**src/rtl/ddr3_wr_pkg.sv**
```systemverilog
// DDR3 write-path shared definitions.
// Header layout is also used by the header producer and read side.
package ddr3_wr_pkg;

  typedef enum logic [2:0] {
    IDLE,
    TST_HDR,
    SYNC_ERR,
    RESYNC,
    INIT,
    WRITE,
    HDR_WAIT,
    DONE
  } state_t;

  localparam logic [1:0] HDR_TAG = 2'b01;

  localparam int HDR_START_LSB   = 35;
  localparam int HDR_START_W     = 23;
  localparam int HDR_CNT_LSB     = 64;
  localparam int HDR_CNT_W       = 21;
  localparam int HDR_EXTRA_WORDS = 2;

endpackage

```
**src/rtl/ddr3_wr_throttle.sv**
```systemverilog
// Tracks data words accepted ahead of their write commands.
// Data stalls at AHEAD_MAX; commands only issue for buffered data.
module ddr3_wr_throttle #(
  parameter int AHEAD_MAX = 16
) (
  input  logic clk,
  input  logic reset,
  input  logic clear,
  input  logic data_accept,
  input  logic addr_accept,
  output logic data_allow,
  output logic addr_allow
);

  logic [7:0] ahead;

  // up on data only, down on address only
  always_ff @(posedge clk) begin
    if (reset || clear) begin
      ahead <= 8'd0;
    end else if (data_accept && !addr_accept) begin
      ahead <= ahead + 8'd1;
    end else if (addr_accept && !data_accept) begin
      ahead <= ahead - 8'd1;
    end
  end

  assign data_allow = ahead < 8'(AHEAD_MAX);
  assign addr_allow = ahead != 8'd0;

endmodule

```
**src/rtl/ddr3_wr_ctrl_param.sv**
```systemverilog
// Moves framed fills from the ADC FIFO into DDR3 and posts the
// fill header once the whole fill has been written.
module ddr3_wr_ctrl_param #(
  parameter int DATA_W            = 128,
  parameter int ADDR_W            = 26,
  parameter int COL_LSB_W         = 3,
  parameter int START_W           = ddr3_wr_pkg::HDR_START_W,
  parameter int START_LSB         = ddr3_wr_pkg::HDR_START_LSB,
  parameter int CNT_W             = ddr3_wr_pkg::HDR_CNT_W,
  parameter int CNT_LSB           = ddr3_wr_pkg::HDR_CNT_LSB,
  parameter int EXTRA_WORDS       = ddr3_wr_pkg::HDR_EXTRA_WORDS,
  parameter logic [1:0] HDR_TAG   = ddr3_wr_pkg::HDR_TAG,
  parameter int AHEAD_MAX         = 16,
  parameter bit RESYNC_EN         = 1'b1
) (
  input  logic              clk,
  input  logic              reset,
  input  logic              acq_enabled,
  input  logic [DATA_W-1:0] ddr3_wr_fifo_dat,
  input  logic              ddr3_wr_fifo_empty,
  output logic              ddr3_wr_fifo_rd_en,
  output logic [DATA_W-1:0] app_wdf_data,
  output logic              app_wdf_wren,
  output logic              app_wdf_end,
  input  logic              app_wdf_rdy,
  output logic [ADDR_W-1:0] ddr3_wr_addr,
  output logic              wr_app_en,
  input  logic              wr_app_rdy,
  output logic [DATA_W-1:0] fill_header_wr_dat,
  output logic              fill_header_wr_en,
  input  logic              fill_header_full,
  output logic              ddr3_wr_busy,
  output logic              ddr3_wr_sync_err,
  output logic [15:0]       sync_err_cnt,
  output logic [31:0]       fill_cnt
);
  import ddr3_wr_pkg::*;

  state_t             state;
  logic [START_W-1:0] address_gen;
  logic [CNT_W-1:0]   burst_cntr;
  logic [CNT_W-1:0]   addr_cntr;
  logic [CNT_W-1:0]   hdr_cnt;
  logic               tag_ok;
  logic               in_write;
  logic               in_resync;
  logic               data_accept;
  logic               addr_accept;
  logic               data_allow;
  logic               addr_allow;

  assign tag_ok    = ddr3_wr_fifo_dat[DATA_W-1 -: 2] == HDR_TAG;
  assign in_write  = state == WRITE;
  assign in_resync = state == RESYNC;
  assign hdr_cnt   = fill_header_wr_dat[CNT_LSB +: CNT_W]
                   + CNT_W'(EXTRA_WORDS);

  assign app_wdf_data = ddr3_wr_fifo_dat;
  assign app_wdf_wren = in_write && !ddr3_wr_fifo_empty
                     && burst_cntr != '0 && data_allow;
  assign app_wdf_end  = app_wdf_wren;
  assign data_accept  = app_wdf_wren && app_wdf_rdy;

  assign wr_app_en    = in_write && addr_allow && addr_cntr != '0;
  assign addr_accept  = wr_app_en && wr_app_rdy;
  assign ddr3_wr_addr = {address_gen, {COL_LSB_W{1'b0}}};

  // junk words are dropped only while hunting for a header
  assign ddr3_wr_fifo_rd_en = data_accept
    || (in_resync && !ddr3_wr_fifo_empty && !tag_ok);

  ddr3_wr_throttle #(
    .AHEAD_MAX(AHEAD_MAX)
  ) u_throttle (
    .clk        (clk),
    .reset      (reset),
    .clear      (state == INIT),
    .data_accept(data_accept),
    .addr_accept(addr_accept),
    .data_allow (data_allow),
    .addr_allow (addr_allow)
  );

  // fill sequencing, burst/address counters and status registers
  always_ff @(posedge clk) begin
    if (reset) begin
      state              <= IDLE;
      address_gen        <= '0;
      burst_cntr         <= '0;
      addr_cntr          <= '0;
      fill_header_wr_dat <= '0;
      fill_header_wr_en  <= 1'b0;
      ddr3_wr_busy       <= 1'b0;
      ddr3_wr_sync_err   <= 1'b0;
      sync_err_cnt       <= '0;
      fill_cnt           <= '0;
    end else begin
      ddr3_wr_sync_err  <= 1'b0;
      fill_header_wr_en <= 1'b0;
      if (data_accept) begin
        burst_cntr <= burst_cntr - CNT_W'(1);
      end
      if (addr_accept) begin
        addr_cntr   <= addr_cntr - CNT_W'(1);
        address_gen <= address_gen + START_W'(1);
      end
      unique case (state)
        IDLE: begin
          if (!ddr3_wr_fifo_empty && acq_enabled) begin
            state        <= TST_HDR;
            ddr3_wr_busy <= 1'b1;
          end
        end
        TST_HDR: begin
          fill_header_wr_dat <= ddr3_wr_fifo_dat;
          if (tag_ok) begin
            state <= INIT;
          end else begin
            if (sync_err_cnt != 16'hFFFF) begin
              sync_err_cnt <= sync_err_cnt + 16'd1;
            end
            ddr3_wr_sync_err <= 1'b1;
            state <= RESYNC_EN ? RESYNC : SYNC_ERR;
          end
        end
        SYNC_ERR: begin
          ddr3_wr_sync_err <= 1'b1;
        end
        RESYNC: begin
          if (!ddr3_wr_fifo_empty && tag_ok) begin
            state <= TST_HDR;
          end
        end
        INIT: begin
          address_gen <=
            fill_header_wr_dat[START_LSB +: START_W];
          burst_cntr <= hdr_cnt;
          addr_cntr  <= hdr_cnt;
          state      <= WRITE;
        end
        WRITE: begin
          if (burst_cntr == '0 && addr_cntr == '0) begin
            if (!fill_header_full) begin
              state             <= DONE;
              fill_header_wr_en <= 1'b1;
              fill_cnt          <= fill_cnt + 32'd1;
            end else begin
              state <= HDR_WAIT;
            end
          end
        end
        HDR_WAIT: begin
          if (!fill_header_full) begin
            state             <= DONE;
            fill_header_wr_en <= 1'b1;
            fill_cnt          <= fill_cnt + 32'd1;
          end
        end
        DONE: begin
          state        <= IDLE;
          ddr3_wr_busy <= 1'b0;
        end
        default: begin
          state <= IDLE;
        end
      endcase
    end
  end

endmodule

```
**config.mk**
```make
export PLATFORM = ihp-sg13g2
export DESIGN_NAME = ddr3_wr_ctrl_param
export DESIGN_NICKNAME = d
export VERILOG_FILES = /design/src/rtl/ddr3_wr_pkg.sv /design/src/rtl/ddr3_wr_throttle.sv /design/src/rtl/ddr3_wr_ctrl_param.sv
export SDC_FILE = /design/constraint.sdc
export NUM_CORES = 1
export LEC_CHECK = 0
export ABC_AREA = 0
export BUFFER_PORTS_ARGS = -buffer_cell sg13g2_buf_2
export CELL_PAD_IN_SITES_DETAIL_PLACEMENT = 1
export CELL_PAD_IN_SITES_GLOBAL_PLACEMENT = 1
export CORE_MARGIN = 18
export CORE_UTILIZATION = 44
export DETAILED_ROUTE_END_ITERATION = 8
export GPL_TIMING_DRIVEN = 1
export PLACE_DENSITY = 0.93
export SLEW_MARGIN = 10
export SYNTH_ARGS = -nofsm -noshare
export SYNTH_HDL_FRONTEND = slang
export SYNTH_HIERARCHICAL = 1
export SYNTH_SLANG_ARGS = --single-unit
```
**constraint.sdc**
```tcl
create_clock -name clk -period 3.4 [get_ports clk]
set_input_delay 0.17 -clock clk [delete_from_list [all_inputs] [get_ports clk]]
set_output_delay 0.17 -clock clk [all_outputs]
set_load 0.02 [all_outputs]
```
==> flow_summary_export.csv, run 1 <==
group,metric,value,unit
power_and_ir_drop,max-vdd-ir-drop,3.61,mV
global_route,grt_pass1_vias,14200,
cts,clk_pin_slew,30,ps
yosys,synth_cell_types,38,
cts,postCtsSetupBuffers,0,
place,gp_congestion,0.668,
cts,cts.sinks,255,
yosys,synth-compound-area-share,11.3,%
global_route,gr-total-overflow,0,
die,rows,63,
routing,drtAntennaViolNets,0,
place,placed_cell_area,30400,µm²
die,ios,472,
timing,rsz0062_at_grt,"false",
setup_path,required,3580,ps
yosys,ys_ff_latch,255,
timing,finalHoldWorstSlack,57.8,ps
yosys,synth_ff_type,"dfrbpq_1",
final_layout,diodes,0,
timing,drv_fanout,0,
yosys,synth_area_leaders,"dfrbpq_1 (49%), nand2_1 (8.9%), a21oi_1 (7.1%)",
die,floorplan.initialDensity,44.5,%
cts,cts_made_buffers,41,
setup_path,cp_slowest_cell,"o21ai_1",
setup_path,arrival,2680,ps
timing,fin_crit_sh,73.7,%
cts,cts_buffer_depth,3,
yosys,netlist_instances,1658,
global_route,grt_max_degree,9,
cts,cts_resized,0,
routing,first_pass_iters,6,
yosys,synth_comb_area_leader,"simple AND/OR/NAND/NOR gates",
routing,drt_iter0_markers,1245,
routing,viasPerCell,6.09,
setup_path,crit_path_end_kind,"flip-flop",
timing,drv_slew,0,
yosys,yosysSeqAreaShare,49.2,%
die,fp.coreArea,57200,µm²
power_and_ir_drop,power.leakage,1490,nW
job,maxCapViolations,0,
timing,layout_min_cycle_time,2500,ps
setup_path,cp-start-kind,"flip-flop",
cts,cts_tree,"built",
setup_path,r2r_cells,8,
timing,relSlewSlack,81.8,%
yosys,syn_area,25400,µm²
hold_path,whs_endpoint,"fill_header_wr_dat[96]",
hold_path,hp-class,"in2reg",
final_layout,postLayoutCoreUtil,56.2,%
setup_path,cp_max_fo,8,
routing,via_count,14000,
hold_path,hold-path-cell-count,3,
yosys,synthMostInstantiatedCell,"nand2_1",
timing,setup_violations,0,
setup_path,path_cells,"nor4_1 > nand4_1 > o21ai_1 > inv_2 > nor2b_1 > and2_1 > a22oi_1 > mux2_1",
cts,postCtsHoldBufs,0,
final_layout,drive_above_1_share,23.3,%
final_layout,fin_area,32100,µm²
run_status,status,"finished, final reports clean",
yosys,synth-xor-area-share,3.31,%
cts,clock_latency,300,ps
final_layout,fill_cells,3960,
setup_path,worstSetupPathType,"reg2reg",
routing,wl,78.2,mm
die,die_x,276,µm
global_route,grt_pass1_wl,116,mm
timing,fin_tns_setup,0,ps
final_layout,syn_to_final_growth,26.3,%
yosys,ys_warn_count,4,
final_layout,num-nets-final,2437,
die,tap-cell-count,0,
timing,fmax,399,MHz
setup_path,reg2reg_slack,900,ps
place,port_buffers,468,
global_route,antenna_found_initial,0,
timing,finalHoldViolations,0,
yosys,synth-simple-area-share,25.0,%
setup_path,timing.rr.end,"u_throttle/ahead[6]",
timing,worst_slew_pin_slew,456,ps
cts,cts-root-buf,"buf_8",
power_and_ir_drop,power_density,239,nW/µm²
yosys,avgSynthCellArea,15.3,µm²
die,design.die.area,76400,µm²
setup_path,r2r-start,"burst_cntr[8]",
setup_path,cpPeakStageDelay,500,ps
global_route,grtUsageTotal,13.1,%
cts,htreeDepth,3,
place,dp_hpwl,59.1,mm
yosys,yosys.area.top_type,"dfrbpq_1",
routing,wl_per_cell,34.0,µm
die,die_h,276,µm
routing,route.detailed.drc,0,
hold_path,holdCritStartpoint,"ddr3_wr_fifo_dat[96]",
yosys,synth_mux_area_share,2.58,%
yosys,synth_common_cells,"nand2_1 (313), dfrbpq_1 (255), buf_1 (223), a21oi_1 (199), nor2_1 (106)",
yosys,synth_top_area_share,49.2,%
timing,skew,8.24,ps
-- sequential cells by signal, summed over array words and instances (netlist names) --
register / flops
sync_err_cnt: 16
burst_cntr: 21
state: 3
fill_header_wr_dat: 128
address_gen: 23
addr_cntr: 21
ddr3_wr_sync_err: 1
ddr3_wr_busy: 1
u_throttle/ahead: 8
fill_header_wr_en: 1
fill_cnt: 32
-- routing by layer --
layer | share of wire [%] | up-vias | wire (µm) | GRT usage [%]
Metal1 | - | 6721 | - | -
Metal2 | 55 | 6751 | 43100 | 35.4
Metal3 | 40 | 528 | 31400 | 18.3
Metal4 | 4.7 | 5 | 3690 | 0.466
Metal5 | 0.031 | - | 24 | 0
-- stage by stage --
stage                     power (mW)  std cells  setup WS, ps
final                           7.68       2301           895
after global placement          5.15       2259          1270
after CTS                       7.68       2301           932
after floorplan                 4.84       1913          1720
after detailed placement        5.20       2259          1050
after global routing            7.89       2301           604
-- critical path: cells and delay by family, from the launching register on --
kind	cells	cell delay, ps
AOI/OAI and AO/OA	2	600
muxes	1	150
DFF	1	210
buffers and inverters	1	190
and+or+nand+nor	4	1250
-- cells in the final DEF, fill, tap and decap left out, drive strengths merged --
| cell type | Yosys | routed |
|---|---|---|
| or2 | 11 | 11 |
| or3 | 12 | 12 |
| nor3 | 50 | 50 |
| nor2 | 106 | 106 |
| and4 | 11 | 11 |
| nand2b | 12 | 12 |
| mux2 | 36 | 36 |
| xor2 | 34 | 34 |
| nand2 | 315 | 315 |
| or4 | 7 | 7 |
| a21o | 14 | 14 |
| dfrbpq | 255 | 255 |
| nand4 | 46 | 46 |
| and2 | 23 | 23 |
| inv | 37 | 38 |
| a22oi | 7 | 7 |
| a221oi | 13 | 13 |
| tiehi | 2 | 255 |
| xnor2 | 24 | 24 |
| buf | 247 | 634 |
| o21ai | 68 | 68 |
| a21oi | 199 | 199 |
| nand3 | 46 | 46 |
| and3 | 6 | 6 |
| tielo | 1 | 3 |
| nand3b | 4 | 4 |
| nor2b | 34 | 34 |
| nor4 | 38 | 38 |
-- worst max path at each step --
stage / start / to / cells after the start / slack (ps)
2_1_floorplan: addr_cntr[0] / u_throttle/ahead[5] / 11 / 1720
3_5_place_dp: burst_cntr[5] / u_throttle/ahead[6] / 8 / 1050
4_1_cts: burst_cntr[8] / u_throttle/ahead[6] / 8 / 930
6_report: burst_cntr[8] / u_throttle/ahead[6] / 8 / 900
5_1_grt: burst_cntr[8] / u_throttle/ahead[6] / 8 / 600
3_3_place_gp: addr_cntr[0] / fill_cnt[1] / 9 / 1270
-- cell type report --
type | instances | area, µm² | share of cell area (%)
clock inverter | 1 | 5.44 | 0.0170
timing repair buffer | 593 | 5150 | 16.0
clock buffer | 41 | 1660 | 5.18
multi-input combinational | 1116 | 10700 | 33.4
inverter | 37 | 203 | 0.633
tie | 258 | 1870 | 5.83
sequential | 255 | 12500 | 38.9
-- logic make-up after synthesis --
family / after synthesis
buf+inv: 284
compound gates: 301
mux: 36
simple gates: 721
xor+xnor: 58
flops: 255
other cells: 3
-- power breakdown --
part	switching, mW	internal (mW)
registers	0.0793	4.24
logic	0.610	0.284
clock network	0.904	1.56
total	1.59	6.09
Power figures use the tool's default switching activity.
==> run 2: changes to the inputs <==
--- a/config.mk
+++ b/config.mk
@@ -10,10 +10,10 @@
 export CELL_PAD_IN_SITES_DETAIL_PLACEMENT = 1
 export CELL_PAD_IN_SITES_GLOBAL_PLACEMENT = 1
 export CORE_MARGIN = 18
-export CORE_UTILIZATION = 44
+export CORE_UTILIZATION = 41
 export DETAILED_ROUTE_END_ITERATION = 8
 export GPL_TIMING_DRIVEN = 1
-export PLACE_DENSITY = 0.93
+export PLACE_DENSITY = 0.88
 export SLEW_MARGIN = 10
 export SYNTH_ARGS = -nofsm -noshare
 export SYNTH_HDL_FRONTEND = slang
==> constraint.sdc (replaced) <==
create_clock -name clk -period 2.6 [get_ports clk]
set_input_delay 0.13 -clock clk [delete_from_list [all_inputs] [get_ports clk]]
set_output_delay 0.13 -clock clk [all_outputs]
set_load 0.02 [all_outputs]
==> run 2 against run 1 <==
Global-route usage fell by 0.89 points. Cell count rose by 2.8%. Setup slack got worse by 380 ps. Sequential cell count did not move. Die area rose by 6.4%. Combinational power rose by 36%. Non-clock buffer count rose by 65.
==> flow_summary_export.csv, run 2 (synthesis results as in run 1) <==
group,metric,value,unit
run_status,status,"finished, final reports clean",
timing,worst_slew_pin_slew,505,ps
die,rows,65,
global_route,grt_max_degree,9,
routing,drt_iter0_markers,988,
routing,via_count,14000,
final_layout,fin_area,33000,µm²
power_and_ir_drop,switching_share,20.7,%
timing,relSlewSlack,79.8,%
hold_path,holdCritStartpoint,"ddr3_wr_fifo_dat[104]",
timing,fmax,479,MHz
timing,layout_min_cycle_time,2090,ps
hold_path,whs_endpoint,"fill_header_wr_dat[104]",
job,maxCapViolations,0,
die,fp.coreArea,61100,µm²
final_layout,diodes,0,
power_and_ir_drop,clkPwrFrac,32.0,%
die,ios,472,
final_layout,multi_input_area,10700,µm²
routing,first_pass_iters,5,
setup_path,r2r-start,"state[1]",
cts,cts-root-buf,"buf_8",
final_layout,top_regs,"fill_header_wr_dat: 128 flops, fill_cnt: 32 flops, address_gen: 23 flops",
global_route,grt_pass1_vias,14700,
cts,clk_pin_slew,30,ps
timing,fin_crit_sh,80.2,%
final_layout,syn_to_final_growth,30.0,%
final_layout,register_area,12500,µm²
setup_path,cp_slowest_cell,"or4_1",
final_layout,final_common_cell,"buf_2",
hold_path,hold-path-cell-count,3,
timing,drv_fanout,0,
setup_path,cp_max_fo,8,
timing,drv_slew,0,
routing,wl_per_cell,33.2,µm
power_and_ir_drop,max-vdd-ir-drop,10.7,mV
global_route,gr-total-overflow,0,
setup_path,worstSetupPathType,"reg2out",
timing,setup_violations,0,
die,design.die.area,81200,µm²
timing,fin_tns_setup,0,ps
global_route,antenna_found_initial,0,
timing,skew,10.7,ps
place,dp_hpwl,58.7,mm
setup_path,r2r_cells,10,
cts,cts_made_buffers,41,
power_and_ir_drop,p_seq_share,55.9,%
cts,cts.sinks,255,
final_layout,fill_cells,4214,
final_layout,num-nets-final,2502,
cts,htreeDepth,3,
setup_path,crit_buf_inv,3,
routing,drtAntennaViolNets,0,
global_route,grtUsageTotal,12.2,%
setup_path,crit_path_end_kind,"output port",
die,floorplan.initialDensity,41.6,%
routing,wl,78.6,mm
setup_path,timing.rr.end,"burst_cntr[10]",
place,placed_cell_area,30600,µm²
power_and_ir_drop,p_sw,2.10,mW
timing,finalHoldViolations,0,
setup_path,path_cells,"or4_1 > nor3_2 > and4_1 > buf_1 > buf_1 > nor3_1 > buf_2",
setup_path,cp-start-kind,"flip-flop",
setup_path,arrival,1960,ps
final_layout,most-common-layout-cells,"buf_2 (470), nand2_1 (313), dfrbpq_1 (255), tiehi (255), a21oi_1 (199)",
final_layout,drive_above_1_share,22.8,%
cts,cts_buffer_depth,3,
setup_path,crit_path_frequent_cell,"buf_1",
global_route,grt_pass1_wl,115,mm
final_layout,largest_reg_flops,128,
die,die_h,285,µm
final_layout,largest-register,"fill_header_wr_dat",
die,die_x,285,µm
setup_path,cpPeakStageDelay,300,ps
power_and_ir_drop,power_density,306,nW/µm²
routing,viasPerCell,5.90,
setup_path,required,2470,ps
power_and_ir_drop,power.internal,8.01,mW
cts,cts_tree,"built",
hold_path,hp-class,"in2reg",
place,port_buffers,468,
routing,route.detailed.drc,0,
setup_path,cp.depth,7,
setup_path,cp_top_family,"simple AND/OR/NAND/NOR gates",
cts,postCtsSetupBuffers,0,
die,tap-cell-count,0,
setup_path,reg2reg_slack,560,ps
place,gp_congestion,0.647,
cts,clock_latency,290,ps
power_and_ir_drop,power_frac_comb,12.1,%
power_and_ir_drop,power.leakage,1690,nW
timing,rsz0062_at_grt,"false",
-- run 2: changes by cell type in the layout (fill, tap and decap cells not counted) --
cell	change
buf_4	+1
dlygate4sd3_1	+49
buf_2	+2
buf_1	+13
-- run 2: stage by stage --
step / power (mW) / std cells / worst slack (ps) / util (%) / hold slack, ps
2_1_floorplan: 6.33 / 1913 / 922 / - / 236
3_3_place_gp: 6.77 / 2275 / 641 / 50.0 / 285
3_5_place_dp: 6.81 / 2275 / 597 / 50.0 / 289
4_1_cts: 10.1 / 2364 / 463 / 54.0 / 0.149
5_1_grt: 10.4 / 2366 / 368 / 54.1 / -3.48
6_report: 10.1 / 2366 / 514 / 54.1 / 27.4
-- run 2: worst reg2reg max path, stage by stage (launching register included) --
cell and delay [ps]:
dfrbpq_1 200, buf_1 150, nor2b_1 240, nand2_1 290, inv_1 140, buf_2 170, buf_1 170, buf_1 190
a21oi_1 210, a21oi_1 120, o21ai_1 70
-- run 2: worst max-delay path by stage --
| stage | startpoint | end | slack [ps] |
|---|---|---|---|
| 4_1_cts | addr_cntr[0] | wr_app_en | 460 |
| 6_report | addr_cntr[0] | wr_app_en | 510 |
| 3_3_place_gp | state[0] | fill_cnt[12] | 640 |
| 2_1_floorplan | addr_cntr[0] | u_throttle/ahead[5] | 920 |
| 5_1_grt | state[1] | burst_cntr[10] | 370 |
| 3_5_place_dp | addr_cntr[0] | fill_cnt[12] | 600 |
-- run 2: what timing repair did --
| action | in CTS | in global routing |
|---|---|---|
| hold endpoints to repair | 47 | 2 |
| gates resized for setup | 0 | 0 |
| endpoints found under the setup margin | 0 | 0 |
| hold buffers | 47 | 2 |
-- run 2: power groups by stage --
stage	registers, mW	clock network, mW	logic, mW
after floorplan	5.74	0	0.595
after global placement	5.68	0	1.09
after detailed placement	5.69	0	1.12
after CTS	5.65	3.24	1.17
after global routing	5.67	3.41	1.32
final	5.65	3.24	1.22
-- run 2: cell type report --
class | count | area share (%)
Tie cell | 258 | 5.67
Clock inverter | 1 | 0.0165
Timing Repair Buffer | 658 | 18.4
Clock buffer | 41 | 5.04
Sequential cell | 255 | 37.8
Inverter | 37 | 0.615
Multi-Input combinational cell | 1116 | 32.4
-- run 2: per-layer routing --
layer	vias to the layer above	GRT usage, %	part of all wire [%]	wire length [µm]
Metal5	-	0	0.0076	6
Metal4	2	0.790	5.0	3910
Metal2	6709	31.1	53	41900
Metal3	402	18.3	42	32800
Metal1	6856	-	-	-
==> run 3: changes to the inputs <==
==> constraint.sdc (replaced) <==
create_clock -name clk -period 2.2 [get_ports clk]
set_input_delay 0.11 -clock clk [delete_from_list [all_inputs] [get_ports clk]]
set_output_delay 0.11 -clock clk [all_outputs]
set_load 0.02 [all_outputs]
==> run 3 against run 2 <==
Register-to-register slack worse by 360 ps. Sequential power rose by 19%. Critical path type is now reg2reg. Clock power grew 20%. Critical path depth is 1 higher. Total power up 21%. Global-route usage increased by 1.6 points. Setup slack worse by 320 ps. Via count is 9.9% higher. Combinational power up 30%. Die area unchanged. Hold slack better by 5.2 ps. Design area grew 3.9%.
==> flow_summary_export.csv, run 3 (synthesis results as in run 1) <==
group,metric,value,unit
place,dp_hpwl,58.4,mm
global_route,antenna_found_initial,0,
job,maxCapViolations,0,
power_and_ir_drop,power_frac_comb,13.1,%
cts,cts_tree,"built",
hold_path,hold-path-cell-count,3,
routing,viasPerCell,6.28,
power_and_ir_drop,power.internal,9.54,mW
setup_path,arrival,2180,ps
final_layout,most-common-layout-cells,"buf_2 (472), nand2_1 (313), dfrbpq_1 (255), tiehi (255), a21oi_1 (199)",
global_route,gr-total-overflow,0,
final_layout,drive_above_1_share,22.2,%
run_status,status,"finished, final reports clean",
cts,clock_latency,300,ps
routing,route.detailed.drc,0,
global_route,grt_max_degree,9,
place,port_buffers,468,
final_layout,num-nets-final,2583,
final_layout,largest-register,"fill_header_wr_dat",
power_and_ir_drop,clkPwrFrac,32.0,%
routing,via_count,15400,
die,floorplan.initialDensity,41.6,%
place,placed_cell_area,30600,µm²
setup_path,cp-start-kind,"flip-flop",
final_layout,syn_to_final_growth,35.0,%
die,die_x,285,µm
routing,wl_per_cell,37.3,µm
global_route,grtUsageTotal,13.7,%
cts,cts.sinks,255,
final_layout,top_regs,"fill_header_wr_dat: 128 flops, fill_cnt: 32 flops, address_gen: 23 flops",
timing,worst_slew_pin_slew,405,ps
routing,drt_iter0_markers,1352,
die,ios,472,
place,gp_congestion,0.651,
setup_path,crit_path_end_kind,"flip-flop",
die,design.die.area,81200,µm²
setup_path,r2r_cells,8,
timing,drv_fanout,0,
timing,relSlewSlack,83.8,%
power_and_ir_drop,power_density,355,nW/µm²
final_layout,diodes,0,
routing,wl,91.2,mm
power_and_ir_drop,switching_share,21.7,%
timing,rsz0062_at_grt,"false",
die,rows,65,
cts,clk_pin_slew,30,ps
timing,drv_slew,0,
cts,htreeDepth,3,
timing,fmax,500,MHz
die,tap-cell-count,0,
routing,first_pass_iters,7,
setup_path,cp_max_fo,8,
cts,cts_buffer_depth,3,
timing,setup_violations,0,
setup_path,worstSetupPathType,"reg2reg",
timing,finalHoldViolations,0,
die,die_h,285,µm
timing,fin_crit_sh,90.9,%
power_and_ir_drop,p_sw,2.65,mW
final_layout,largest_reg_flops,128,
final_layout,fill_cells,4188,
cts,cts_made_buffers,41,
timing,fin_ws,199,ps
place,post-place-ws,136,ps
global_route,grt_pass1_wl,127,mm
cts,cts-root-buf,"buf_8",
final_layout,final_common_cell,"buf_2",
hold_path,hp-class,"in2reg",
power_and_ir_drop,power.leakage,1620,nW
setup_path,required,2380,ps
power_and_ir_drop,p_seq_share,55.0,%
power_and_ir_drop,max-vdd-ir-drop,7.55,mV
timing,fin_tns_setup,0,ps
die,fp.coreArea,61100,µm²
routing,drtAntennaViolNets,0,
timing,layout_min_cycle_time,2000,ps
timing,skew,10.1,ps
final_layout,fin_area,34300,µm²
global_route,grt_pass1_vias,15300,
==> run 3: changes by cell type in the layout (fill, tap and decap cells not counted), sizes merged <==
cell and change:
dlygate4sd3 +73, buf +8
==> run 3: per-layer routing <==
layer	vias to the layer above	wire, µm	global-route usage, %
Metal5	-	16	0
Metal4	6	6800	0.954
Metal3	738	35900	19.4
Metal2	7594	48400	36.6
Metal1	7019	-	-
==> run 3: power groups by stage <==
stage,registers [mW],clock network (mW),logic [mW]
after global placement,6.71,0,1.28
final,6.70,3.90,1.59
after detailed placement,6.73,0,1.32
after CTS,6.67,3.83,1.46
after floorplan,6.78,0,0.703
after global routing,6.71,4.10,1.70
==> run 3: critical path: stages, from the launching register on <==
cell	delay, ps
dfrbpq_1	220
or4_1	310
nor3_2	220
and4_1	300
a22oi_1	120
buf_4	110
buf_1	200
nor4_2	210
mux2_1	200
==> run 3: layout make-up <==
class	count	area, µm²	area share (%)
clock buffers	41	1660	4.85
clock inverters	1	5.44	0.0159
inverters	37	203	0.592
multi-input cells	1116	10700	31.3
flip-flops and latches	255	12500	36.4
tie cells	258	1870	5.46
repair buffers	739	7330	21.4
==> run 3: path summary, 6_finish.rpt <==
path	start	slack, ps	endpoint
max	addr_cntr[0]	200	fill_cnt[25]
min	ddr3_wr_fifo_dat[52]	30	fill_header_wr_dat[52]
min reg2reg	fill_header_wr_dat[24]	310	fill_header_wr_dat[24]
max reg2reg	addr_cntr[0]	200	fill_cnt[25]
==> run 3: through the flow <==
step / cells / utilization, % / hold WS, ps / power (mW)
finish: 2447 / 56.2 / 32.6 / 12.2
global route: 2447 / 56.2 / 4.90 / 12.5
CTS: 2444 / 56.0 / 1.71 / 12.0
detailed placement: 2282 / 50.1 / 290 / 8.05
global placement: 2282 / 50.1 / 285 / 7.99
floorplan: 1913 / - / 216 / 7.48
==> run 3: timing repair <==
action,CTS,global route
hold buffers,120,2
gates resized for setup,0,2
endpoints found under the hold margin,120,2
endpoints found under the setup margin,0,8
setup buffers,0,1
